This design was run with modified .lib files in place of the original ASAP7 PDK's. Gate delays, capacitances and power were changed (see the excerpt below), so these are not the results of the original ASAP7. The PDK's .lef, .gds and wire RC files are unchanged.

<file path="config.mk">
export PLATFORM = asap7
export DESIGN_NAME = apb2axi_rd_slicer_flat
export DESIGN_NICKNAME = d
export VERILOG_FILES = /design/src/rtl/apb2axi_rd_slicer_if.sv /design/src/rtl/apb2axi_rd_slicer.sv /design/src/flat_wrapper.sv
export SDC_FILE = /design/constraint.sdc
export NUM_CORES = 1
export LEC_CHECK = 0
export BUFFER_PORTS_ARGS = -buffer_cell BUFx3_ASAP7_75t_R
export CORE_ASPECT_RATIO = 0.75
export CORE_MARGIN = 1.5
export CORE_UTILIZATION = 25
export CORNER = TC
export CTS_CLUSTER_SIZE = 14
export DETAILED_ROUTE_END_ITERATION = 10
export GPL_TIMING_DRIVEN = 0
export MAX_ROUTING_LAYER = M5
export PLACE_DENSITY = 0.52
export RECOVER_POWER = 25
export SLEW_MARGIN = 40
export SYNTH_ARGS = -nofsm -noshare
export SYNTH_HDL_FRONTEND = slang
export SYNTH_SLANG_ARGS = --single-unit
export TC_NLDM_LIB_FILES = /design/modified/asap7sc7p5t_AO_RVT_TT_nldm_211120.lib /design/modified/asap7sc7p5t_INVBUF_RVT_TT_nldm_220122.lib /design/modified/asap7sc7p5t_OA_RVT_TT_nldm_211120.lib /design/modified/asap7sc7p5t_SIMPLE_RVT_TT_nldm_211120.lib /design/modified/asap7sc7p5t_SEQ_RVT_TT_nldm_220123.lib
</file>
<file path="constraint.sdc">
# times in ps, capacitances in fF
create_clock -name pclk -period 1050 [get_ports pclk]
set_clock_uncertainty 15 [all_clocks]
set_input_delay 52.5 -clock pclk [delete_from_list [all_inputs] [get_ports pclk]]
set_output_delay 52.5 -clock pclk [all_outputs]
set_load 0.5 [all_outputs]
</file>
<file path="src/rtl/apb2axi_rd_slicer_if.sv">
// Beat-in / word-out stream bundle for apb2axi_rd_slicer.
// The master side feeds AXI read beats and accepts APB words; the slicer is the slave.
interface apb2axi_rd_slicer_if #(
    parameter int TAG_NUM    = 4,
    parameter int AXI_DATA_W = 64,
    parameter int APB_DATA_W = 32,
    localparam int TAG_W     = (TAG_NUM > 1) ? $clog2(TAG_NUM) : 1
);
    logic                                 in_vld;
    logic                                 in_rdy;
    logic [TAG_W-1:0]                     in_tag;
    logic [AXI_DATA_W-1:0]                in_data;
    logic [1:0]                           in_resp;
    logic                                 in_last;
    logic [TAG_NUM-1:0]                   out_vld;
    logic [TAG_NUM-1:0][APB_DATA_W-1:0]   out_data;
    logic [TAG_NUM-1:0][1:0]              out_resp;
    logic [TAG_NUM-1:0]                   out_last;
    logic [TAG_NUM-1:0]                   out_rdy;

    modport master (
        output in_vld, in_tag, in_data, in_resp, in_last, out_rdy,
        input  in_rdy, out_vld, out_data, out_resp, out_last
    );

    modport slave (
        input  in_vld, in_tag, in_data, in_resp, in_last, out_rdy,
        output in_rdy, out_vld, out_data, out_resp, out_last
    );
endinterface

</file>
<file path="src/rtl/apb2axi_rd_slicer.sv">
// Per-TAG AXI read-beat FIFOs drained as APB-width words with narrow-lane selection.
// Optional sticky error flag per TAG: define APB2AXI_RD_ERR_STICKY_EN.
module apb2axi_rd_slicer #(
    parameter int TAG_NUM    = 4,
    parameter int AXI_DATA_W = 64,
    parameter int APB_DATA_W = 32,
    parameter int DEPTH      = 4,
    localparam int BB        = AXI_DATA_W / 8,
    localparam int BBL       = $clog2(BB),
    localparam int AW        = (BB > 1) ? BBL : 1,
    localparam int CW        = $clog2(DEPTH + 1)
) (
    input  logic                          pclk,
    input  logic                          preset,
    apb2axi_rd_slicer_if.slave            bus,
    input  logic [TAG_NUM-1:0][2:0]       tag_size,
    input  logic [TAG_NUM-1:0][AW-1:0]    tag_addr_lo,
    input  logic [TAG_NUM-1:0]            tag_flush,
    output logic [TAG_NUM-1:0][CW-1:0]    tag_count
`ifdef APB2AXI_RD_ERR_STICKY_EN
    ,
    output logic [TAG_NUM-1:0]            err_sticky
`endif
);
    localparam int APBL  = $clog2(APB_DATA_W);
    localparam int PW    = $clog2(DEPTH);
    localparam int RATIO = AXI_DATA_W / APB_DATA_W;
    localparam int SW    = (RATIO > 1) ? $clog2(RATIO) : 1;

    logic [AXI_DATA_W-1:0] mem_data [TAG_NUM][DEPTH];
    logic [1:0]            mem_resp [TAG_NUM][DEPTH];
    logic                  mem_last [TAG_NUM][DEPTH];

    logic [PW-1:0]         head      [TAG_NUM];
    logic [PW-1:0]         tail      [TAG_NUM];
    logic [CW-1:0]         count     [TAG_NUM];
    logic [SW-1:0]         slice_idx [TAG_NUM];
    logic [AW-1:0]         beat_idx  [TAG_NUM];

    logic [TAG_NUM-1:0]    slice_last;
    logic [TAG_NUM-1:0]    hs;
    logic [TAG_NUM-1:0]    push;
    logic [TAG_NUM-1:0]    pop;

    function automatic int size_log(input logic [2:0] size);
        return (int'(size) > BBL) ? BBL : int'(size);
    endfunction

    function automatic int words_per_beat(input int szl);
        return (szl + 3 > APBL) ? (1 << (szl + 3 - APBL)) : 1;
    endfunction

    // Start address is aligned down to the transfer size before stepping per beat.
    function automatic int lane_offset(input logic [AW-1:0] addr_lo, input int szl,
                                       input logic [AW-1:0] beat);
        int start;
        start = (int'(addr_lo) >> szl) << szl;
        return (start + (int'(beat) << szl)) & (BB - 1);
    endfunction

    function automatic logic [APB_DATA_W-1:0] slice_word(input logic [AXI_DATA_W-1:0] beat,
                                                         input int off, input int szl,
                                                         input int idx);
        logic [AXI_DATA_W-1:0] sh;
        logic [APB_DATA_W-1:0] mask;
        sh   = beat >> (off * 8 + idx * APB_DATA_W);
        mask = '1;
        if (szl + 3 < APBL)
            mask = mask >> (APB_DATA_W - (8 << szl));
        return sh[APB_DATA_W-1:0] & mask;
    endfunction

    always_comb begin
        bus.in_rdy = 1'b0;
        if (int'(bus.in_tag) < TAG_NUM)
            bus.in_rdy = (count[bus.in_tag] < CW'(DEPTH)) && !tag_flush[bus.in_tag];
    end

    always_comb begin
        for (int t = 0; t < TAG_NUM; t++) begin
            slice_last[t]   = (int'(slice_idx[t]) == words_per_beat(size_log(tag_size[t])) - 1);
            hs[t]           = (count[t] != '0) && bus.out_rdy[t];
            push[t]         = bus.in_vld && bus.in_rdy && (int'(bus.in_tag) == t);
            pop[t]          = hs[t] && slice_last[t] && !tag_flush[t];
            tag_count[t]    = count[t];
            bus.out_vld[t]  = (count[t] != '0);
            bus.out_data[t] = '0;
            bus.out_resp[t] = '0;
            bus.out_last[t] = 1'b0;
            if (count[t] != '0) begin
                bus.out_data[t] = slice_word(mem_data[t][head[t]],
                                             lane_offset(tag_addr_lo[t], size_log(tag_size[t]), beat_idx[t]),
                                             size_log(tag_size[t]), int'(slice_idx[t]));
                bus.out_resp[t] = mem_resp[t][head[t]];
                bus.out_last[t] = mem_last[t][head[t]] && slice_last[t];
            end
        end
    end

    // Beat storage carries no reset; validity is tracked by count alone.
    always_ff @(posedge pclk) begin
        for (int t = 0; t < TAG_NUM; t++) begin
            if (push[t]) begin
                mem_data[t][tail[t]] <= bus.in_data;
                mem_resp[t][tail[t]] <= bus.in_resp;
                mem_last[t][tail[t]] <= bus.in_last;
            end
        end
    end

    always_ff @(posedge pclk or posedge preset) begin
        if (preset) begin
            for (int t = 0; t < TAG_NUM; t++) begin
                head[t]      <= '0;
                tail[t]      <= '0;
                count[t]     <= '0;
                slice_idx[t] <= '0;
                beat_idx[t]  <= '0;
            end
        end else begin
            for (int t = 0; t < TAG_NUM; t++) begin
                if (tag_flush[t]) begin
                    head[t]      <= '0;
                    tail[t]      <= '0;
                    count[t]     <= '0;
                    slice_idx[t] <= '0;
                    beat_idx[t]  <= '0;
                end else begin
                    if (push[t])
                        tail[t] <= tail[t] + PW'(1);
                    if (hs[t]) begin
                        if (slice_last[t]) begin
                            head[t]      <= head[t] + PW'(1);
                            slice_idx[t] <= '0;
                            beat_idx[t]  <= mem_last[t][head[t]] ? '0 : beat_idx[t] + AW'(1);
                        end else begin
                            slice_idx[t] <= slice_idx[t] + SW'(1);
                        end
                    end
                    count[t] <= count[t] + CW'(push[t]) - CW'(pop[t]);
                end
            end
        end
    end

`ifdef APB2AXI_RD_ERR_STICKY_EN
    always_ff @(posedge pclk or posedge preset) begin
        if (preset) begin
            err_sticky <= '0;
        end else begin
            for (int t = 0; t < TAG_NUM; t++) begin
                if (tag_flush[t])
                    err_sticky[t] <= 1'b0;
                else if (push[t] && bus.in_resp[1])
                    err_sticky[t] <= 1'b1;
            end
        end
    end
`endif

endmodule
</file>
<file path="src/flat_wrapper.sv">
// flat-port wrapper written by rule: the top's interface ports become plain ports
module apb2axi_rd_slicer_flat 
#(
    parameter int TAG_NUM    = 4,
    parameter int AXI_DATA_W = 64,
    parameter int APB_DATA_W = 32,
    parameter int DEPTH      = 4,
    localparam int BB        = AXI_DATA_W / 8,
    localparam int BBL       = $clog2(BB),
    localparam int AW        = (BB > 1) ? BBL : 1,
    localparam int CW        = $clog2(DEPTH + 1)
)
  (pclk, preset, tag_size, tag_addr_lo, tag_flush, tag_count, bus_in_vld, bus_in_tag, bus_in_data, bus_in_resp, bus_in_last, bus_out_rdy, bus_in_rdy, bus_out_vld, bus_out_data, bus_out_resp, bus_out_last);
  apb2axi_rd_slicer_if #(.TAG_NUM(TAG_NUM), .AXI_DATA_W(AXI_DATA_W), .APB_DATA_W(APB_DATA_W)) bus_i ();
  input  logic pclk;
  input  logic preset;
  input  logic [TAG_NUM-1:0][2:0] tag_size;
  input  logic [TAG_NUM-1:0][AW-1:0] tag_addr_lo;
  input  logic [TAG_NUM-1:0] tag_flush;
  output logic [TAG_NUM-1:0][CW-1:0] tag_count;
  input wire logic [$bits(bus_i.in_vld)-1:0] bus_in_vld;
  input wire logic [$bits(bus_i.in_tag)-1:0] bus_in_tag;
  input wire logic [$bits(bus_i.in_data)-1:0] bus_in_data;
  input wire logic [$bits(bus_i.in_resp)-1:0] bus_in_resp;
  input wire logic [$bits(bus_i.in_last)-1:0] bus_in_last;
  input wire logic [$bits(bus_i.out_rdy)-1:0] bus_out_rdy;
  output wire logic [$bits(bus_i.in_rdy)-1:0] bus_in_rdy;
  output wire logic [$bits(bus_i.out_vld)-1:0] bus_out_vld;
  output wire logic [$bits(bus_i.out_data)-1:0] bus_out_data;
  output wire logic [$bits(bus_i.out_resp)-1:0] bus_out_resp;
  output wire logic [$bits(bus_i.out_last)-1:0] bus_out_last;
  assign bus_i.in_vld = bus_in_vld;
  assign bus_i.in_tag = bus_in_tag;
  assign bus_i.in_data = bus_in_data;
  assign bus_i.in_resp = bus_in_resp;
  assign bus_i.in_last = bus_in_last;
  assign bus_i.out_rdy = bus_out_rdy;
  assign bus_in_rdy = bus_i.in_rdy;
  assign bus_out_vld = bus_i.out_vld;
  assign bus_out_data = bus_i.out_data;
  assign bus_out_resp = bus_i.out_resp;
  assign bus_out_last = bus_i.out_last;
  apb2axi_rd_slicer #(.TAG_NUM(TAG_NUM), .AXI_DATA_W(AXI_DATA_W), .APB_DATA_W(APB_DATA_W), .DEPTH(DEPTH)) u_core (.pclk(pclk), .preset(preset), .bus(bus_i), .tag_size(tag_size), .tag_addr_lo(tag_addr_lo), .tag_flush(tag_flush), .tag_count(tag_count));
endmodule
</file>
<file path="asap7_excerpts/config.mk">
# From asap7/config.mk (excerpt)
# A value set with ?= is a default, which the design's own settings replace.
export DONT_USE_CELLS          = *x1p*_ASAP7* *xp*_ASAP7*
export DONT_USE_CELLS          += SDF* ICG*
export IO_PLACER_H             ?= M4
export IO_PLACER_V             ?= M5
export MIN_ROUTING_LAYER       ?= M2
export MIN_CLK_ROUTING_LAYER   ?= M4
export MAX_ROUTING_LAYER       ?= M7
</file>
<file path="asap7_excerpts/tech.lef">
# From asap7/lef/asap7_tech_1x_201209.lef (excerpt)
LAYER M2
  TYPE ROUTING ;
  DIRECTION HORIZONTAL ;
  WIDTH 0.018 ;
  PITCH 0.045 0.036 ;
END M2
LAYER M3
  TYPE ROUTING ;
  DIRECTION VERTICAL ;
  PITCH 0.036 ;
  WIDTH 0.018 ;
END M3
LAYER M4
  TYPE ROUTING ;
  DIRECTION HORIZONTAL ;
  PITCH 0.048 ;
  WIDTH 0.024 ;
END M4
LAYER M5
  TYPE ROUTING ;
  DIRECTION VERTICAL ;
  PITCH 0.048 ;
  WIDTH 0.024 ;
END M5
LAYER M6
  TYPE ROUTING ;
  DIRECTION HORIZONTAL ;
  PITCH 0.064 ;
  WIDTH 0.032 ;
END M6
LAYER M7
  TYPE ROUTING ;
  DIRECTION VERTICAL ;
  PITCH 0.064 ;
  WIDTH 0.032 ;
  TYPE ROUTING ;
  DIRECTION VERTICAL ;
END M7
# From asap7/lef/asap7sc7p5t_28_R_1x_220121a.lef (excerpt)
SITE asap7sc7p5t
  CLASS CORE ;
  SIZE 0.054 BY 0.270 ;
END asap7sc7p5t
</file>
<file path="asap7_excerpts/setRC.tcl">
# From asap7/setRC.tcl (excerpt)
# Resistance in kohm and capacitance in fF, per um of wire. Final timing uses extracted values instead.
set_layer_rc -layer M2 -resistance 4.62311E-02 -capacitance 1.84542E-01
set_layer_rc -layer M3 -resistance 3.63251E-02 -capacitance 1.53955E-01
set_layer_rc -layer M4 -resistance 2.03083E-02 -capacitance 1.89434E-01
set_layer_rc -layer M5 -resistance 1.93005E-02 -capacitance 1.71593E-01
set_layer_rc -layer M6 -resistance 1.18619E-02 -capacitance 1.76146E-01
set_layer_rc -layer M7 -resistance 1.25311E-02 -capacitance 1.47030E-01
set_wire_rc -signal -resistance 3.23151E-02 -capacitance 1.73323E-01
set_wire_rc -clock -resistance 5.13971E-02 -capacitance 1.44549E-01
</file>
<file path="asap7_excerpts/modified/cells.lib">
/* Modified .lib (not the original ASAP7 values) */
/* An excerpt, not the whole library; the values are the modified ones that the flow read. Cells:
   for some kinds of gate, the type with the most instances after synthesis of the first run. It
   also covers part of the worst setup path after synthesis of the first run. Some of that path's
   arcs have their delay table, with only the index points near the path's slews and loads. Where
   several tables fit an arc's edges, the slowest sets its delay; tables that set no delay on this
   path are left out. The other tables are samples, cut to their first index points. All files have
   the units and conditions of the first. Other cells, attributes and tables are omitted. */
/* /design/modified/asap7sc7p5t_AO_RVT_TT_nldm_211120.lib (modified) */
library (asap7sc7p5t_AO_RVT_TT_nldm_211120) {
  delay_model : table_lookup;
  capacitive_load_unit (1,ff);
  leakage_power_unit : "1pW";
  time_unit : "1ps";
  voltage_unit : "1V";
  input_threshold_pct_fall : 50;
  input_threshold_pct_rise : 50;
  nom_voltage : 0.7;
  output_threshold_pct_fall : 50;
  output_threshold_pct_rise : 50;
  slew_lower_threshold_pct_fall : 10;
  slew_lower_threshold_pct_rise : 10;
  slew_upper_threshold_pct_fall : 90;
  slew_upper_threshold_pct_rise : 90;
  lu_table_template (delay_template_7x7_x1) {
    variable_1 : input_net_transition;
    variable_2 : total_output_net_capacitance;
  }
  power_lut_template (power_template_7x7_x1) {
    variable_1 : input_transition_time;
    variable_2 : total_output_net_capacitance;
  }
  cell (AO21x1_ASAP7_75t_R) {
    area : 0.08748;
    leakage_power () {
      value : 59.4532;
    }
    pin (Y) {
      direction : output;
      function : "(A1 * A2) + (B)";
      timing () {
        related_pin : "B";
        timing_sense : positive_unate;
        timing_type : combinational;
        when : "(!A1 * A2)";
        cell_fall (delay_template_7x7_x1) {
          index_1 ("10, 20");
          index_2 ("0.72, 1.44, 2.88");
          values ( \
            "43.455, 49.4665, 59.8356", \
            "48.4963, 54.4677, 64.854" \
          );
        }
      }
      internal_power () {
        related_pin : "B";
        when : "(!A1 * !A2)";
        rise_power (power_template_7x7_x1) {
          index_1 ("5, 10, 20");
          index_2 ("0.72, 1.44, 2.88");
          values ( \
            "0.172833, 0.179765, 0.185441", \
            "0.16572, 0.17226, 0.178144", \
            "0.15875, 0.164262, 0.171687" \
          );
        }
      }
    }
    pin (A1) {
      direction : input;
      capacitance : 0.745074;
    }
    pin (A2) {
      direction : input;
      capacitance : 0.763827;
    }
    pin (B) {
      direction : input;
      capacitance : 0.764788;
    }
  }
}
/* /design/modified/asap7sc7p5t_INVBUF_RVT_TT_nldm_220122.lib (modified) */
library (asap7sc7p5t_INVBUF_RVT_TT_nldm_211120) {
  lu_table_template (delay_template_7x7_x1) {
    variable_1 : input_net_transition;
    variable_2 : total_output_net_capacitance;
  }
  cell (BUFx2_ASAP7_75t_R) {
    area : 0.0729;
    leakage_power () {
      value : 69.5773;
    }
    pin (Y) {
      direction : output;
      function : "A";
      timing () {
        related_pin : "A";
        timing_sense : positive_unate;
        timing_type : combinational;
        cell_rise (delay_template_7x7_x1) {
          index_1 ("40, 80, 160, 320");
          index_2 ("5.76, 11.52");
          values ( \
            "49.0022, 64.2535", \
            "58.8918, 74.2251", \
            "72.2002, 87.5699", \
            "89.758, 105.21" \
          );
        }
      }
    }
    pin (A) {
      direction : input;
      capacitance : 0.715934;
    }
  }
  cell (INVx1_ASAP7_75t_R) {
    area : 0.04374;
    leakage_power () {
      value : 24.0446;
    }
    pin (Y) {
      direction : output;
      function : "!A";
      timing () {
        related_pin : "A";
        timing_sense : negative_unate;
        timing_type : combinational;
        cell_rise (delay_template_7x7_x1) {
          index_1 ("40, 80, 160, 320");
          index_2 ("1.44, 2.88");
          values ( \
            "40.1553, 54.778", \
            "54.5592, 75.157", \
            "74.3111, 102.938", \
            "100.963, 140.182" \
          );
        }
      }
    }
    pin (A) {
      direction : input;
      capacitance : 0.768711;
    }
  }
}
/* /design/modified/asap7sc7p5t_OA_RVT_TT_nldm_211120.lib (modified) */
library (asap7sc7p5t_OA_RVT_TT_nldm_211120) {
  lu_table_template (delay_template_7x7_x1) {
    variable_1 : input_net_transition;
    variable_2 : total_output_net_capacitance;
  }
  cell (OA211x2_ASAP7_75t_R) {
    area : 0.11664;
    leakage_power () {
      value : 66.5473;
    }
    pin (Y) {
      direction : output;
      function : "(A1 * B * C) + (A2 * B * C)";
    }
    pin (A1) {
      direction : input;
      capacitance : 0.566187;
    }
    pin (A2) {
      direction : input;
      capacitance : 0.599613;
    }
    pin (B) {
      direction : input;
      capacitance : 0.456822;
    }
    pin (C) {
      direction : input;
      capacitance : 0.469167;
    }
  }
  cell (OA21x2_ASAP7_75t_R) {
    area : 0.10206;
    pin (Y) {
      direction : output;
      function : "(A1 * B) + (A2 * B)";
      timing () {
        related_pin : "A2";
        timing_sense : positive_unate;
        timing_type : combinational;
        cell_rise (delay_template_7x7_x1) {
          index_1 ("10, 20, 40");
          index_2 ("1.44, 2.88, 5.76");
          values ( \
            "28.5466, 33.3225, 41.5905", \
            "32.6059, 37.4256, 45.6855", \
            "39.5953, 44.4809, 52.8022" \
          );
        }
      }
    }
    pin (A1) {
      direction : input;
      capacitance : 0.643433;
    }
    pin (A2) {
      direction : input;
      capacitance : 0.678474;
    }
    pin (B) {
      direction : input;
      capacitance : 0.664279;
    }
  }
}
/* /design/modified/asap7sc7p5t_SIMPLE_RVT_TT_nldm_211120.lib (modified) */
library (asap7sc7p5t_SIMPLE_RVT_TT_nldm_211120) {
  lu_table_template (delay_template_7x7_x1) {
    variable_1 : input_net_transition;
    variable_2 : total_output_net_capacitance;
  }
  power_lut_template (power_template_7x7_x1) {
    variable_1 : input_transition_time;
    variable_2 : total_output_net_capacitance;
  }
  cell (AND2x2_ASAP7_75t_R) {
    area : 0.08748;
    pin (Y) {
      direction : output;
      function : "(A * B)";
      timing () {
        related_pin : "A";
        timing_sense : positive_unate;
        timing_type : combinational;
        cell_fall (delay_template_7x7_x1) {
          index_1 ("20, 40");
          index_2 ("1.44, 2.88");
          values ( \
            "44.7385, 50.2154", \
            "56.426, 62.0606" \
          );
        }
      }
    }
    pin (A) {
      direction : input;
      capacitance : 0.68149;
    }
    pin (B) {
      direction : input;
      capacitance : 0.742114;
    }
  }
  cell (AND3x1_ASAP7_75t_R) {
    area : 0.08748;
    leakage_power () {
      value : 60.456;
    }
    pin (Y) {
      direction : output;
      function : "(A * B * C)";
    }
    pin (A) {
      direction : input;
      capacitance : 0.831555;
    }
    pin (B) {
      direction : input;
      capacitance : 0.779751;
    }
    pin (C) {
      direction : input;
      capacitance : 0.778729;
    }
  }
  cell (FAx1_ASAP7_75t_R) {
    area : 0.20412;
    leakage_power () {
      value : 120.948;
    }
    pin (CON) {
      direction : output;
      function : "(!A * !B) + (!A * !CI) + (!B * !CI)";
    }
    pin (SN) {
      direction : output;
      function : "(A * B * !CI) + (A * !B * CI) + (!A * B * CI) + (!A * !B * !CI)";
      timing () {
        related_pin : "A";
        timing_sense : positive_unate;
        timing_type : combinational;
        when : "(B * !CI)";
        cell_fall (delay_template_7x7_x1) {
          index_1 ("20, 40");
          index_2 ("2.88, 5.76, 11.52");
          values ( \
            "135.967, 224.278, 400.847", \
            "144.724, 233.103, 409.224" \
          );
        }
      }
    }
    pin (A) {
      direction : input;
      capacitance : 1.71734;
    }
    pin (B) {
      direction : input;
      capacitance : 1.87691;
    }
    pin (CI) {
      direction : input;
      capacitance : 1.40479;
    }
  }
  cell (NAND2x1_ASAP7_75t_R) {
    area : 0.08748;
    leakage_power () {
      value : 57.4784;
    }
    pin (Y) {
      direction : output;
      function : "(!A) + (!B)";
      timing () {
        related_pin : "A";
        timing_sense : negative_unate;
        timing_type : combinational;
        cell_rise (delay_template_7x7_x1) {
          index_1 ("5, 10, 20");
          index_2 ("0.72, 1.44, 2.88");
          values ( \
            "13.6978, 17.6105, 25.2421", \
            "15.9621, 20.0033, 27.6094", \
            "20.7909, 24.7559, 32.4563" \
          );
        }
      }
    }
    pin (A) {
      direction : input;
      capacitance : 1.0991;
    }
    pin (B) {
      direction : input;
      capacitance : 1.09927;
    }
  }
  cell (NOR2x1_ASAP7_75t_R) {
    area : 0.08748;
    leakage_power () {
      value : 43.4933;
    }
    pin (Y) {
      direction : output;
      function : "(!A * !B)";
      timing () {
        related_pin : "A";
        timing_sense : negative_unate;
        timing_type : combinational;
        cell_rise (delay_template_7x7_x1) {
          index_1 ("5, 10, 20");
          index_2 ("0.72, 1.44, 2.88");
          values ( \
            "17.0929, 22.2601, 32.4394", \
            "19.8621, 25.07, 35.3023", \
            "24.2588, 30.0539, 40.3411" \
          );
        }
      }
      internal_power () {
        related_pin : "B";
        rise_power (power_template_7x7_x1) {
          index_1 ("5, 10");
          index_2 ("0.72, 1.44");
          values ( \
            "0.403703, 0.411615", \
            "0.390904, 0.403079" \
          );
        }
      }
    }
    pin (A) {
      direction : input;
      capacitance : 1.09148;
    }
    pin (B) {
      direction : input;
      capacitance : 1.10873;
    }
  }
  cell (OR3x1_ASAP7_75t_R) {
    area : 0.08748;
    leakage_power () {
      value : 54.3326;
    }
    pin (Y) {
      direction : output;
      function : "(A) + (B) + (C)";
      timing () {
        related_pin : "C";
        timing_sense : positive_unate;
        timing_type : combinational;
        cell_fall (delay_template_7x7_x1) {
          index_1 ("20, 40, 80");
          index_2 ("1.44, 2.88");
          values ( \
            "58.3872, 68.3422", \
            "64.6424, 74.6663", \
            "73.7727, 84.1446" \
          );
        }
      }
    }
    pin (A) {
      direction : input;
      capacitance : 0.733471;
    }
    pin (B) {
      direction : input;
      capacitance : 0.685797;
    }
    pin (C) {
      direction : input;
      capacitance : 0.686152;
    }
  }
  cell (TIEHIx1_ASAP7_75t_R) {
    area : 0.04374;
    leakage_power () {
      value : 0.455953;
    }
    pin (H) {
      direction : output;
      function : "1";
    }
  }
  cell (XNOR2x2_ASAP7_75t_R) {
    area : 0.16038;
    leakage_power () {
      value : 156.114;
    }
    pin (Y) {
      direction : output;
      function : "(A * B) + (!A * !B)";
      timing () {
        related_pin : "A";
        timing_sense : positive_unate;
        timing_type : combinational;
        when : "B";
        cell_rise (delay_template_7x7_x1) {
          index_1 ("5, 10, 20");
          index_2 ("1.44, 2.88, 5.76");
          values ( \
            "24.1316, 28.2042, 35.1981", \
            "25.404, 29.476, 36.4713", \
            "27.8814, 31.9399, 38.9092" \
          );
        }
      }
    }
    pin (A) {
      direction : input;
      capacitance : 1.03101;
    }
    pin (B) {
      direction : input;
      capacitance : 0.996769;
    }
  }
}
/* /design/modified/asap7sc7p5t_SEQ_RVT_TT_nldm_220123.lib (modified) */
library (asap7sc7p5t_SEQ_RVT_TT_nldm_220123) {
  lu_table_template (delay_template_7x7) {
    variable_1 : input_net_transition;
    variable_2 : total_output_net_capacitance;
  }
  power_lut_template (passive_power_template_7x1) {
    variable_1 : input_transition_time;
  }
  cell (DFFASRHQNx1_ASAP7_75t_R) {
    area : 0.37908;
    pin (QN) {
      direction : output;
      function : "IQN";
      timing () {
        related_pin : "CLK";
        timing_sense : non_unate;
        timing_type : rising_edge;
        cell_fall (delay_template_7x7) {
          index_1 ("5, 10");
          index_2 ("0.72, 1.44, 2.88");
          values ( \
            "101.494, 112.778, 130.399", \
            "104.814, 116.124, 133.754" \
          );
        }
      }
    }
    pin (CLK) {
      direction : input;
      capacitance : 0.523076;
    }
    pin (D) {
      direction : input;
      capacitance : 0.634697;
    }
    pin (RESETN) {
      direction : input;
      capacitance : 0.835963;
    }
    pin (SETN) {
      direction : input;
      capacitance : 1.21978;
    }
    ff (IQN,IQNN) {
      clear : "!SETN";
      clocked_on : "CLK";
      next_state : "!D";
      preset : "!RESETN";
    }
  }
  cell (DFFHQNx1_ASAP7_75t_R) {
    area : 0.2916;
    leakage_power () {
      value : 163.113;
    }
    pin (QN) {
      direction : output;
      function : "IQN";
    }
    pin (CLK) {
      direction : input;
      capacitance : 0.536452;
      internal_power () {
        when : "(!D * !QN)";
        fall_power (passive_power_template_7x1) {
          index_1 ("5, 10, 20");
          values ( \
            "0.700081, 0.695894, 0.688697" \
          );
        }
      }
    }
    pin (D) {
      direction : input;
      capacitance : 0.631469;
    }
    ff (IQN,IQNN) {
      clocked_on : "CLK";
      next_state : "!D";
    }
  }
}
</file>
# results with the modified .lib
; ---- Cells and area after synthesis of the first run, for the excerpt's cell types
[synth_cell_usage]
columns = cell, count, area_um2
row1 = AO21x1, 1258, 110.050
row2 = NOR2x1, 1122, 98.153
row3 = DFFHQNx1, 1072, 312.595
row4 = OA211x2, 642, 74.883
row5 = INVx1, 601, 26.288
row6 = NAND2x1, 499, 43.653
row7 = BUFx2, 403, 29.379
row8 = OR3x1, 401, 35.079
row9 = AND3x1, 185, 16.184
row10 = OA21x2, 120, 12.247
row11 = AND2x2, 87, 7.611
row12 = DFFASRHQNx1, 44, 16.680
row13 = XNOR2x2, 19, 3.047
row14 = FAx1, 8, 1.633
row15 = TIEHIx1, 1, 0.044
row16 = other types (28), 544, 63.496
row17 = all cells, 7006, 851.020

; ---- Cell delays on the worst setup path before layout of the first run
; Ideal clock, no wire load.
[synth_launch]
kind = register -> output
launch_clock_arrival_ps = 0.0
[synth_arcs]
columns = cell, arc, edges, input_transition_ps, fanout, load_cap_fF, arc_delay_ps
row1 = DFFASRHQNx1, CLK -> QN, rise -> fall, 0.0, 1, 0.72, 98.1
row2 = BUFx2, A -> Y, fall -> fall, 41.1, 9, 7.21, 54.7
row3 = AND2x2, A -> Y, fall -> fall, 38.2, 1, 0.76, 52.7
row4 = AO21x1, B -> Y, fall -> fall, 15.4, 1, 0.69, 45.9
row5 = OR3x1, C -> Y, fall -> fall, 22.8, 1, 1.72, 61.2
row6 = FAx1, A -> SN, fall -> fall, 31.4, 6, 4.29, 184.3
row7 = INVx1, A -> Y, fall -> rise, 144.9, 3, 2.53, 91.1
row8 = BUFx2, A -> Y, rise -> rise, 107.5, 10, 7.40, 67.8
row9 = BUFx2, A -> Y, rise -> rise, 49.9, 10, 8.31, 58.2
row10 = AND3x1, A -> Y, rise -> rise, 53.4, 1, 0.64, 57.6
row11 = OA22x2, B2 -> Y, rise -> rise, 23.3, 1, 0.68, 31.5
row12 = OA21x2, A2 -> Y, rise -> rise, 14.9, 1, 0.50, 27.4
[synth_capture]
t_arrival_ps = 830.6
required_ps = 982.5
slack_ps = 151.9

# results with the modified .lib
==> impl_metrics.py, run 1 <==
metrics = {
    "finish": {
        "most_common_library_cell_in_the_layout_ignoring_fill_and_taps": "AO21x1_ASAP7_75t_R",
        "design.final.nets": 7913,
        "most-common-layout-cells": "1258 x AO21x1_ASAP7_75t_R, 1122 x NOR2x1_ASAP7_75t_R, 1072 x DFFHQNx1_ASAP7_75t_R",
        "multi_input_area_um2": 443.7,
        "regArea_um2": 329.3,
        "areaGrowthSynthToFinish_pct": 13.38,
        "finish.utilization_pct": 28.53,
        "n_fill_cell": 15178,
        "antenna_cells_inserted": 0,
        "layout-drive-gt1-share_pct": 30.39,
    },
    "yosys": {
        "ys_types": 43,
        "register_bit_count_reported_by_yosys": 1116,
        "synth_warnings": 1,
        "syn_area_per_cell_um2": 0.1215,
        "synth_area_leader": "DFFHQNx1_ASAP7_75t_R",
        "synth_area_leaders": "DFFHQNx1_ASAP7_75t_R 37%, AO21x1_ASAP7_75t_R 13%, NOR2x1_ASAP7_75t_R 12%",
        "synth_cells": 7006,
        "synthesis.area_um2": 851.0,
        "post-synth-top-area-fraction_pct": 36.73,
        "synth_sequential_area_ratio_pct": 38.69,
    },
    "worst_hold_path": {
        "hold-path-cell-count": 5,
        "worst_hold_path_type": "in2reg",
    },
    "setup_path": {
        "startpoint_class_of_the_critical_path": "flop",
        "cp_slowest_stage_delay_ps": 114,
        "setup.worst_path.class": "reg2out",
        "worstPathMaxFanout": 10,
        "crit_arrival_ps": 958,
        "crit_slowest_cell": "DFFASRHQNx1_ASAP7_75t_R",
        "path_cells": "BUFx3, OR3x1, INVx1, FAx1, OR3x2, AND4x2, OR3x2, BUFx6f, AO221x1, OA211x2, BUFx3",
        "crit_required_ps": 983,
        "critPathCaptureType": "output port",
        "register_to_register_path_depth": 10,
    },
    "cts": {
        "cts_max_path_buffers": 3,
        "cts_htree_levels": 3,
        "cts_buffers": 89,
        "cts_tree": "built",
        "clock_latency_ps": 160,
        "cts_root_buffer": "BUFx16f_ASAP7_75t_R",
        "worst_setup_hold_path_clk_slew_ps": 20,
        "clock-sinks": 1116,
    },
    "detailed_routing": {
        "route.antenna.remaining_nets": 0,
        "drc": 0,
        "wl_mm": 32.57,
        "dr.first_iter.drc_count": 2020,
        "drt_pre_antenna_iters": 5,
        "m4_wirelength_mm": 3.400,
        "routed_via_density": 8.672,
        "wl_m3_mm": 14.61,
        "wl_m2_mm": 13.73,
        "detail_route.wl_per_cell_um": 3.885,
        "routed-via-count": 72688,
    },
    "global_routing": {
        "total_congestion_overflow": 0,
        "grt_use_m2_pct": 25.02,
        "globalRouteTotalUtil_pct": 12.82,
        "top_usage_layer": "M2",
        "grt_first_pass_wirelength_mm": 43.55,
        "grt_start_max_net_pins": 16,
        "m4_usage_pct": 2.546,
        "global_route.usage.m3_pct": 18.91,
        "grt_pass1_vias": 59895,
    },
    "sta": {
        "fin_crit_sh_pct": 97.71,
        "setup_viol": 0,
        "timing.final.crit_period_ps": 1026,
        "final-hold-violation-count": 0,
        "slew_violations": 0,
        "finalSetupTns_ps": 0,
        "max_slew.worst_pin.slew_ps": 198.6,
        "max_freq_mhz": 974.7,
        "setup_slack_of_the_critical_path_after_layout_ps": 24.02,
        "rsz0062_at_grt": "false",
        "timing.slew.headroom_pct": 37.93,
    },
    "pwr": {
        "power_leakage_uw": 0.5191,
        "ir_drop_mv": 2.747,
        "power_per_cell_area_nw_per_um2": 5084,
    },
    "floorplan": {
        "dieWidth_um": 70.37,
        "die_h_um": 53.53,
        "placement_rows": 186,
        "ios": 261,
        "design.die.area_um2": 3767,
        "initial_core_utilization_pct": 25.17,
        "core_area_um2": 3382,
    },
    "placed_design": {
        "globalplace.congestion": 0.7868,
        "portBuffers": 260,
        "pre_cts_ws_ps": 101.4,
        "post-dp-hpwl_mm": 24.56,
    },
    "job": {
        "maxCapViolCount": 0,
    },
    "run_status": {
        "status": "complete, no violations",
    },
}
where the power goes:
part / total (µW) / switching, µW / internal (µW)
combinational: 1250 / 485 / 762
sequential: 1910 / 128 / 1780
clock: 1750 / 586 / 1160
path summary, 6_finish.rpt:
| check | slack [ps] | end | from |
|---|---|---|---|
| worst max-delay path | 24 | bus_out_data[101] | u_core.beat_idx[0] |
| worst min-delay path | 24 | u_core.mem_data[3][157] | bus_in_data[29] |
| worst max register to register | 178 | u_core.mem_data[0][185] | u_core.tag_count[5] |
| worst min register to register | 117 | u_core.mem_data[0][219] | u_core.mem_data[0][219] |
| max in group asynchronous | 738 | u_core.tag_count[5] | preset |
| min in group asynchronous | 40 | u_core.beat_idx[5] | preset |
cell type report:
cell class / count / share of cell area, %
buffer: 634 / 5.373
clock buffer: 104 / 4.136
clock inverter: 8 / 0.3264
inverter: 604 / 2.752
multi-input combinational: 4650 / 45.98
sequential: 1116 / 34.13
tap: 560 / 1.692
tie: 44 / 0.1995
timing repair buffer: 662 / 5.413
through the flow:
stage          power, µW  hold slack, ps  std cells  instance area (µm²)
2_1_floorplan       2949           28.81       7049                852.9
3_3_place_gp        3149           64.81       7869                892.0
3_5_place_dp        3155           44.02       7888                893.8
4_1_cts             4896         0.09474       8375                965.5
5_1_grt             4990           13.08       8382                964.9
6_report            4906           23.83       8382                964.9
synth_stat cells, drive strengths merged:
library cell	n
AO21	1261
NOR2	1122
DFFHQN	1072
OA211	642
BUF	635
INV	604
NAND2	499
OR3	405
AND3	186
OA21	120
AND2	87
AND4	60
DFFASRHQN	44
AO32	34
AO221	32
OA22	24
OA31	24
OR4	23
XNOR2	19
AOI21	17
OAI21	17
AND5	16
AO22	16
OR2	10
FA	8
XOR2	6
AO211	4
AOI22	4
MAJ	4
NAND3	4
NOR3	4
OR5	2
TIEHI	1
what timing repair did:
item / in CTS / in global routing
endpoints found under the hold margin: 590 / 0
gates resized for setup: 34 / 15
cloned: 1 / 0
hold buffers: 365 / 0
setup buffers: 10 / 6
endpoints found under the setup margin: 114 / 39
pin swaps: 24 / 11
state kept, by name (all words and copies together), names as in the netlist:
name,flops
u_core.beat_idx,12
u_core.mem_resp,32
u_core.tag_count,12
u_core.slice_idx,4
u_core.tail,8
u_core.mem_last,16
u_core.mem_data,1024
u_core.head,8
worst max-delay path: cells and delay by family, from the launching register on:
kind | cells | cell delay, ps
AOI/OAI and AO/OA | 2 | 153
adders and majority gates | 1 | 56
buffers and inverters | 4 | 168
DFF | 1 | 114
and+or+nand+nor | 4 | 302
cell families after synthesis:
| family | after synthesis | share of synthesized area (%) |
|---|---|---|
| other cells | 1 | 0.005140 |
| xor+xnor | 25 | 0.4711 |
| buf+inv | 1239 | 9.263 |
| flops | 1116 | 38.69 |
| simple gates | 2418 | 25.18 |
| compound gates | 2195 | 26.14 |
| fa+ha+maj | 12 | 0.2536 |
routing by layer:
metal,vias to the layer above,part of all wire [%]
M3,5706,45
M2,41223,42
M1,25188,-
M4,571,10
M6,0,0
M5,0,2.5
M7,-,0
Power figures use the tool's default switching activity.
==> run 2, diff against run 1 <==
Settings changed: ABC_AREA from default to 1, PLACE_DENSITY 0.52 to default, PLACE_DENSITY_LB_ADDON from default to 0.25.
Clock period 1050 ps to 1000 ps, I/O delays scaled along.
# results with the modified .lib
==> impl_metrics.py, run 2 <==
metrics = {
    "pwr": {
        "part_of_the_total_power_dissipated_in_combinational_logic_pct": 35.6,
        "power.share.sequential_pct": 35.9,
        "power_per_cell_area_nw_per_um2": 5536,
        "power_leakage_uw": 0.5795,
        "pwr-share-clk_pct": 28.4,
        "switching_power_of_the_nets_uw": 2192,
        "proportion_of_total_power_due_to_net_switching_pct": 33.59,
        "ir_drop_mv": 3.373,
        "totalPowerFinal_uw": 6527,
        "internal_power_uw": 4334,
    },
    "sta": {
        "setup_viol": 0,
        "max_freq_mhz": 1021,
        "rsz0062_at_grt": "true",
        "max_slew.worst_pin.slew_ps": 333.3,
        "slew_violations": 7,
        "timing.final.crit_period_ps": 979.7,
        "timing.slew.headroom_pct": -4.143,
        "final-hold-violation-count": 0,
        "setup_slack_of_the_critical_path_after_layout_ps": 20.32,
        "fin_crit_sh_pct": 97.97,
        "finalSetupTns_ps": 0,
    },
    "finish": {
        "finalNonFillerCells": 10148,
        "most_common_library_cell_in_the_layout_ignoring_fill_and_taps": "OAI21x1_ASAP7_75t_R",
        "layout-drive-gt1-share_pct": 20.78,
        "design.final.nets": 9505,
        "finish.utilization_pct": 27.93,
        "most-common-layout-cells": "2904 x OAI21x1_ASAP7_75t_R, 1315 x INVx1_ASAP7_75t_R, 1072 x DFFHQNx1_ASAP7_75t_R",
        "flip_flop_count_of_the_largest_register_all_copies_and_words_added": 1024,
        "antenna_cells_inserted": 0,
        "areaGrowthSynthToFinish_pct": 11.09,
    },
    "yosys": {
        "yosys.area_share.simple_pct": 17.85,
        "synth_compound_area_share_pct": 38.25,
        "synth_sequential_area_ratio_pct": 31.03,
        "synth_most_common_cell": "OAI21x1_ASAP7_75t_R",
        "synth_cells": 8651,
        "register_bit_count_reported_by_yosys": 1116,
        "ys_types": 36,
        "synth_area_leader": "OAI21x1_ASAP7_75t_R",
        "synth_area_leaders": "OAI21x1_ASAP7_75t_R 32%, DFFHQNx1_ASAP7_75t_R 29%, NAND2x1_ASAP7_75t_R 6.8%",
        "post_synth_arst_share_pct": 3.943,
        "post-synth-top-area-fraction_pct": 31.92,
        "synth_comb_area_leader": "compound AO/OA/AOI/OAI gates",
        "postSynth.topFlopCell": "DFFHQNx1_ASAP7_75t_R",
        "yosys-top-cells-count": "2904 x OAI21x1_ASAP7_75t_R, 1390 x INVx1_ASAP7_75t_R, 1072 x DFFHQNx1_ASAP7_75t_R, 819 x NAND2x1_ASAP7_75t_R, 663 x NOR2x1_ASAP7_75t_R",
        "syn_area_per_cell_um2": 0.1227,
        "post_synthesis_xor_xnor_area_fraction_pct": 0.5894,
        "synth_warnings": 1,
        "synth_adder_area_share_pct": 0.1539,
        "synthesis.area_um2": 1061,
    },
    "setup_path": {
        "register_to_register_path_depth": 9,
        "crit_top_cell": "BUFx2_ASAP7_75t_R",
        "worstPathMaxFanout": 10,
        "setup.worst_path.class": "reg2reg",
        "critPathTopFamily": "buffers and inverters",
        "cp_slowest_stage_delay_ps": 191,
        "path_cells": "AO21x1, NAND2x1, NOR2x1, NAND3x2, INVx1, NAND2x2, BUFx2, BUFx2, OAI21x1",
        "crit_arrival_ps": 1104,
        "critPathCaptureType": "flop",
        "r2r_slack_ps": 20,
        "startpoint_class_of_the_critical_path": "flop",
        "critical_path.n_buffers_inverters": 3,
        "rr_endpoint": "u_core.mem_data[1][247]",
        "crit_required_ps": 1124,
        "crit_slowest_cell": "DFFASRHQNx1_ASAP7_75t_R",
        "r2r-start": "u_core.tag_count[8]",
    },
    "floorplan": {
        "design.die.area_um2": 4649,
        "die_h_um": 59.42,
        "initial_core_utilization_pct": 25.14,
        "ios": 261,
        "core_area_um2": 4221,
        "placement_rows": 208,
        "dieWidth_um": 78.23,
    },
    "global_routing": {
        "grt_start_max_net_pins": 16,
        "grt_pass1_vias": 70540,
        "grt_first_pass_wirelength_mm": 52.80,
        "total_congestion_overflow": 0,
        "globalRouteTotalUtil_pct": 12.68,
    },
    "cts": {
        "worst_setup_hold_path_clk_slew_ps": 20,
        "cts_root_buffer": "BUFx16f_ASAP7_75t_R",
        "cts_max_path_buffers": 3,
        "clock_latency_ps": 157,
        "cts_buffers": 89,
        "clock-sinks": 1116,
        "cts_htree_levels": 3,
        "cts_tree": "built",
    },
    "detailed_routing": {
        "routed-via-count": 83612,
        "wl_mm": 39.36,
        "dr.first_iter.drc_count": 1066,
        "drc": 0,
        "detail_route.wl_per_cell_um": 3.879,
        "routed.top_layer": "M5",
        "wl_m2_mm": 16.86,
        "wl_m3_mm": 17.58,
        "route.antenna.remaining_nets": 0,
        "routed_via_density": 8.239,
        "m4_wirelength_mm": 3.981,
        "drt_pre_antenna_iters": 5,
    },
    "worst_hold_path": {
        "hold-path-cell-count": 5,
        "worst_hold_path_type": "in2reg",
        "timing.hold.worst.start": "bus_out_rdy[1]",
        "holdPathEnd": "u_core.slice_idx[2]",
    },
    "placed_design": {
        "placedCellCount": 9695,
        "globalplace.congestion": 0.7207,
        "pre_cts_ws_ps": -19.59,
        "portBuffers": 260,
        "post-dp-hpwl_mm": 31.16,
    },
    "run_status": {
        "failing_checks": "slew limit",
        "status": "complete, but fails checks",
    },
    "job": {
        "maxCapViolCount": 0,
    },
}
-- run 2: metal layers --
| metal | vias to the layer above | global-route usage, % |
|---|---|---|
| M1 | 29278 | - |
| M2 | 48675 | 24.36 |
| M3 | 5034 | 18.40 |
| M4 | 625 | 3.376 |
| M5 | 0 | 1.508 |
| M6 | 0 | - |
| M7 | - | - |
-- run 2: through the flow --
stage	area (µm²)	hold slack, ps
5_1_grt	1179	11.66
6_report	1179	14.87
2_1_floorplan	1063	30.29
4_1_cts	1178	0.08871
3_5_place_dp	1109	33.37
3_3_place_gp	1107	73.29
-- run 2: timing repair --
action,in CTS,in global routing
resized for setup,72,49
endpoints found under the setup margin,129,68
pin swaps,22,26
hold endpoints to repair,494,0
setup buffers,18,7
hold buffers,310,0
gates cloned,1,0
-- run 2: kinds of logic after synthesis --
kind of cell               Yosys count
buffers and inverters             2144
other                                1
AOI/OAI and AO/OA                 3448
and+or+nand+nor                   1895
DFF                               1116
adders and majority gates            8
xor gates and xnor gates            39
-- run 2: worst max path at each step --
stage,startpoint,endpoint,slack (ps),depth (start not counted)
2_1_floorplan,u_core.beat_idx[9],bus_out_data[1],139,11
3_3_place_gp,u_core.beat_idx[3],bus_out_data[85],-128,12
3_5_place_dp,u_core.beat_idx[0],bus_out_data[114],-20,11
4_1_cts,u_core.beat_idx[0],bus_out_data[105],0.6,12
5_1_grt,u_core.beat_idx[3],bus_out_data[86],-9,14
6_report,u_core.tag_count[8],u_core.mem_data[1][247],20,9
-- run 2: layout make-up --
type                    instances  area, µm²
plain buffers                 724      65.32
inverters                    1420      64.21
flip-flops and latches       1116      329.3
fillers                     18968       3043
clock inverters                 5      1.516
well taps                     731      21.32
multi-input cells            5390      605.4
repair buffers                608      48.68
clock buffers                 110      41.20
tie cells                      44      1.925
-- run 2: power groups by stage --
stage / sequential, µW / combinational [µW] / clock, µW
floorplan: 2390 / 1900 / 0
global placement: 2410 / 2240 / 0
detailed placement: 2410 / 2260 / 0
CTS: 2340 / 2300 / 1870
global route: 2360 / 2410 / 1910
finish: 2340 / 2330 / 1860
-- run 2: worst min-delay path, delay by kind of cell --
kind | cells | cell delay (ps)
buffers and inverters | 3 | 71
AO/OA/AOI/OAI | 2 | 87
==> run 3, diff against run 2 <==
Clock period 1000 ps to 1235 ps, I/O delays scaled along.
# results with the modified .lib
==> impl_metrics.py, run 3 (same netlist as run 2, synthesis figures left out) <==
metrics = {
    "finish": {
        "finalInstanceArea_um2": 1168,
        "flip_flop_count_of_the_largest_register_all_copies_and_words_added": 1024,
        "design.final.nets": 9433,
        "areaGrowthSynthToFinish_pct": 10.09,
        "most-common-layout-cells": "2904 x OAI21x1_ASAP7_75t_R, 1325 x INVx1_ASAP7_75t_R, 1072 x DFFHQNx1_ASAP7_75t_R",
        "finalNonFillerCells": 10076,
        "n_fill_cell": 18939,
        "most_common_library_cell_in_the_layout_ignoring_fill_and_taps": "OAI21x1_ASAP7_75t_R",
        "finish.utilization_pct": 27.68,
        "antenna_cells_inserted": 0,
        "layout-drive-gt1-share_pct": 19.84,
    },
    "setup_path": {
        "startpoint_class_of_the_critical_path": "flop",
        "critPathTopFamily": "buffers and inverters",
        "critPathCaptureType": "output port",
        "crit_top_cell": "NAND2x1_ASAP7_75t_R",
        "crit_arrival_ps": 1090,
        "rr_endpoint": "u_core.mem_data[2][231]",
        "crit_slowest_cell": "DFFASRHQNx1_ASAP7_75t_R",
        "setup.worst_path.class": "reg2out",
        "r2r_slack_ps": 219,
        "critical_path.n_buffers_inverters": 5,
        "register_to_register_path_depth": 9,
        "path_cells": "INVx2, NAND2x1, NOR2x1, FAx1, BUFx2, INVx1, BUFx2, NAND3x1, NAND2x1, NAND2x1, AOI21x1, BUFx3",
        "cp_slowest_stage_delay_ps": 156,
        "r2r-start": "u_core.tag_count[8]",
        "crit_required_ps": 1158,
        "worstPathMaxFanout": 10,
    },
    "placed_design": {
        "dpl-instance-area_um2": 1109,
        "post-dp-hpwl_mm": 31.16,
        "placedCellCount": 9695,
        "portBuffers": 260,
        "globalplace.congestion": 0.7207,
    },
    "worst_hold_path": {
        "worst_hold_path_type": "in2reg",
        "holdPathEnd": "u_core.mem_data[0][119]",
        "hold-path-cell-count": 6,
        "timing.hold.worst.start": "bus_in_data[55]",
    },
    "pwr": {
        "ir_drop_mv": 2.729,
        "power_per_cell_area_nw_per_um2": 4505,
        "power_leakage_uw": 0.5701,
    },
    "cts": {
        "worst_setup_hold_path_clk_slew_ps": 20,
        "cts_tree": "built",
        "clock_latency_ps": 158,
        "cts_buffers": 89,
        "cts_max_path_buffers": 3,
        "cts_htree_levels": 3,
        "cts_root_buffer": "BUFx16f_ASAP7_75t_R",
        "buffers_inserted_during_post_cts_setup_optimization": 0,
        "clock-sinks": 1116,
    },
    "sta": {
        "slew_violations": 7,
        "final-hold-violation-count": 0,
        "timing.final.crit_period_ps": 1166,
        "rsz0062_at_grt": "false",
        "timing.slew.headroom_pct": -3.982,
        "setup_viol": 0,
        "max_slew.worst_pin.slew_ps": 332.7,
        "fin_crit_sh_pct": 94.44,
        "hold-worst-slack_ps": 11.15,
        "finalSetupTns_ps": 0,
        "max_freq_mhz": 857.4,
    },
    "global_routing": {
        "grt_pass1_vias": 70104,
        "total_congestion_overflow": 0,
        "grt_start_max_net_pins": 16,
        "grt_first_pass_wirelength_mm": 52.64,
        "globalRouteTotalUtil_pct": 12.65,
    },
    "floorplan": {
        "die_h_um": 59.42,
        "placement_rows": 208,
        "dieWidth_um": 78.23,
        "initial_core_utilization_pct": 25.14,
        "ios": 261,
        "core_area_um2": 4221,
        "design.die.area_um2": 4649,
    },
    "job": {
        "maxCapViolCount": 0,
    },
    "detailed_routing": {
        "routed-via-count": 83152,
        "dr.first_iter.drc_count": 1089,
        "route.antenna.remaining_nets": 0,
        "drt_pre_antenna_iters": 4,
        "detail_route.wl_per_cell_um": 3.897,
        "drc": 0,
        "wl_mm": 39.26,
        "routed_via_density": 8.252,
    },
    "run_status": {
        "failing_checks": "slew limit",
        "status": "complete, but fails checks",
    },
}
[run 3: report_power, final]
part | total (µW) | switching (µW) | internal, µW
combinational | 1860 | 1120 | 745
sequential | 1900 | 157 | 1740
clock | 1500 | 495 | 1010
[run 3: stage by stage]
stage | setup slack [ps] | power, µW
floorplan | 362.6 | 3468
global placement | 94.98 | 3763
detailed placement | 203.7 | 3778
CTS | 9.547 | 5265
global route | 29.06 | 5384
finish | 68.69 | 5263
[run 3: cell type report]
type	count	area (µm²)	share of cell area, %
sequential	1116	329.3	28.18
timing repair buffer	536	42.85	3.668
tap	731	21.32	1.825
multi-input combinational	5390	603.2	51.63
clock buffer	110	41.20	3.527
inverter	1420	63.82	5.462
clock inverter	5	1.516	0.1298
buffer	724	63.22	5.411
tie	44	1.925	0.1647
[run 3: timing repair]
item / CTS / global route
hold buffers: 264 / 0
gates resized for setup: 0 / 3
endpoints found under the setup margin: 0 / 20
endpoints found under the hold margin: 487 / 0
[run 3: tightest hold or removal path, cell delays in order]
cell and delay (ps):
BUFx2_ASAP7_75t_R 20, BUFx2_ASAP7_75t_R 25, BUFx3_ASAP7_75t_R 23, BUFx2_ASAP7_75t_R 27
INVx2_ASAP7_75t_R 34, OAI21x1_ASAP7_75t_R 18
[run 3: worst max-delay path by stage]
stage / startpoint / to / slack (ps) / cells after the start
5_1_grt: u_core.beat_idx[0] / bus_out_data[97] / 29 / 12
4_1_cts: u_core.beat_idx[0] / bus_out_data[114] / 10 / 11
3_5_place_dp: u_core.beat_idx[0] / bus_out_data[114] / 204 / 11
6_report: u_core.beat_idx[0] / bus_out_data[97] / 69 / 12
3_3_place_gp: u_core.beat_idx[3] / bus_out_data[85] / 95 / 12
2_1_floorplan: u_core.beat_idx[9] / bus_out_data[1] / 363 / 11
[run 3: layer usage]
metal / vias to the layer above / global-route usage (%) / wire [µm]
M5: 0 / 1.506 / 940
M6: 0 / - / 0
M2: 48367 / 24.36 / 16910
M7: - / - / 0
M3: 5016 / 18.31 / 17480
M4: 622 / 3.351 / 3938
M1: 29147 / - / -
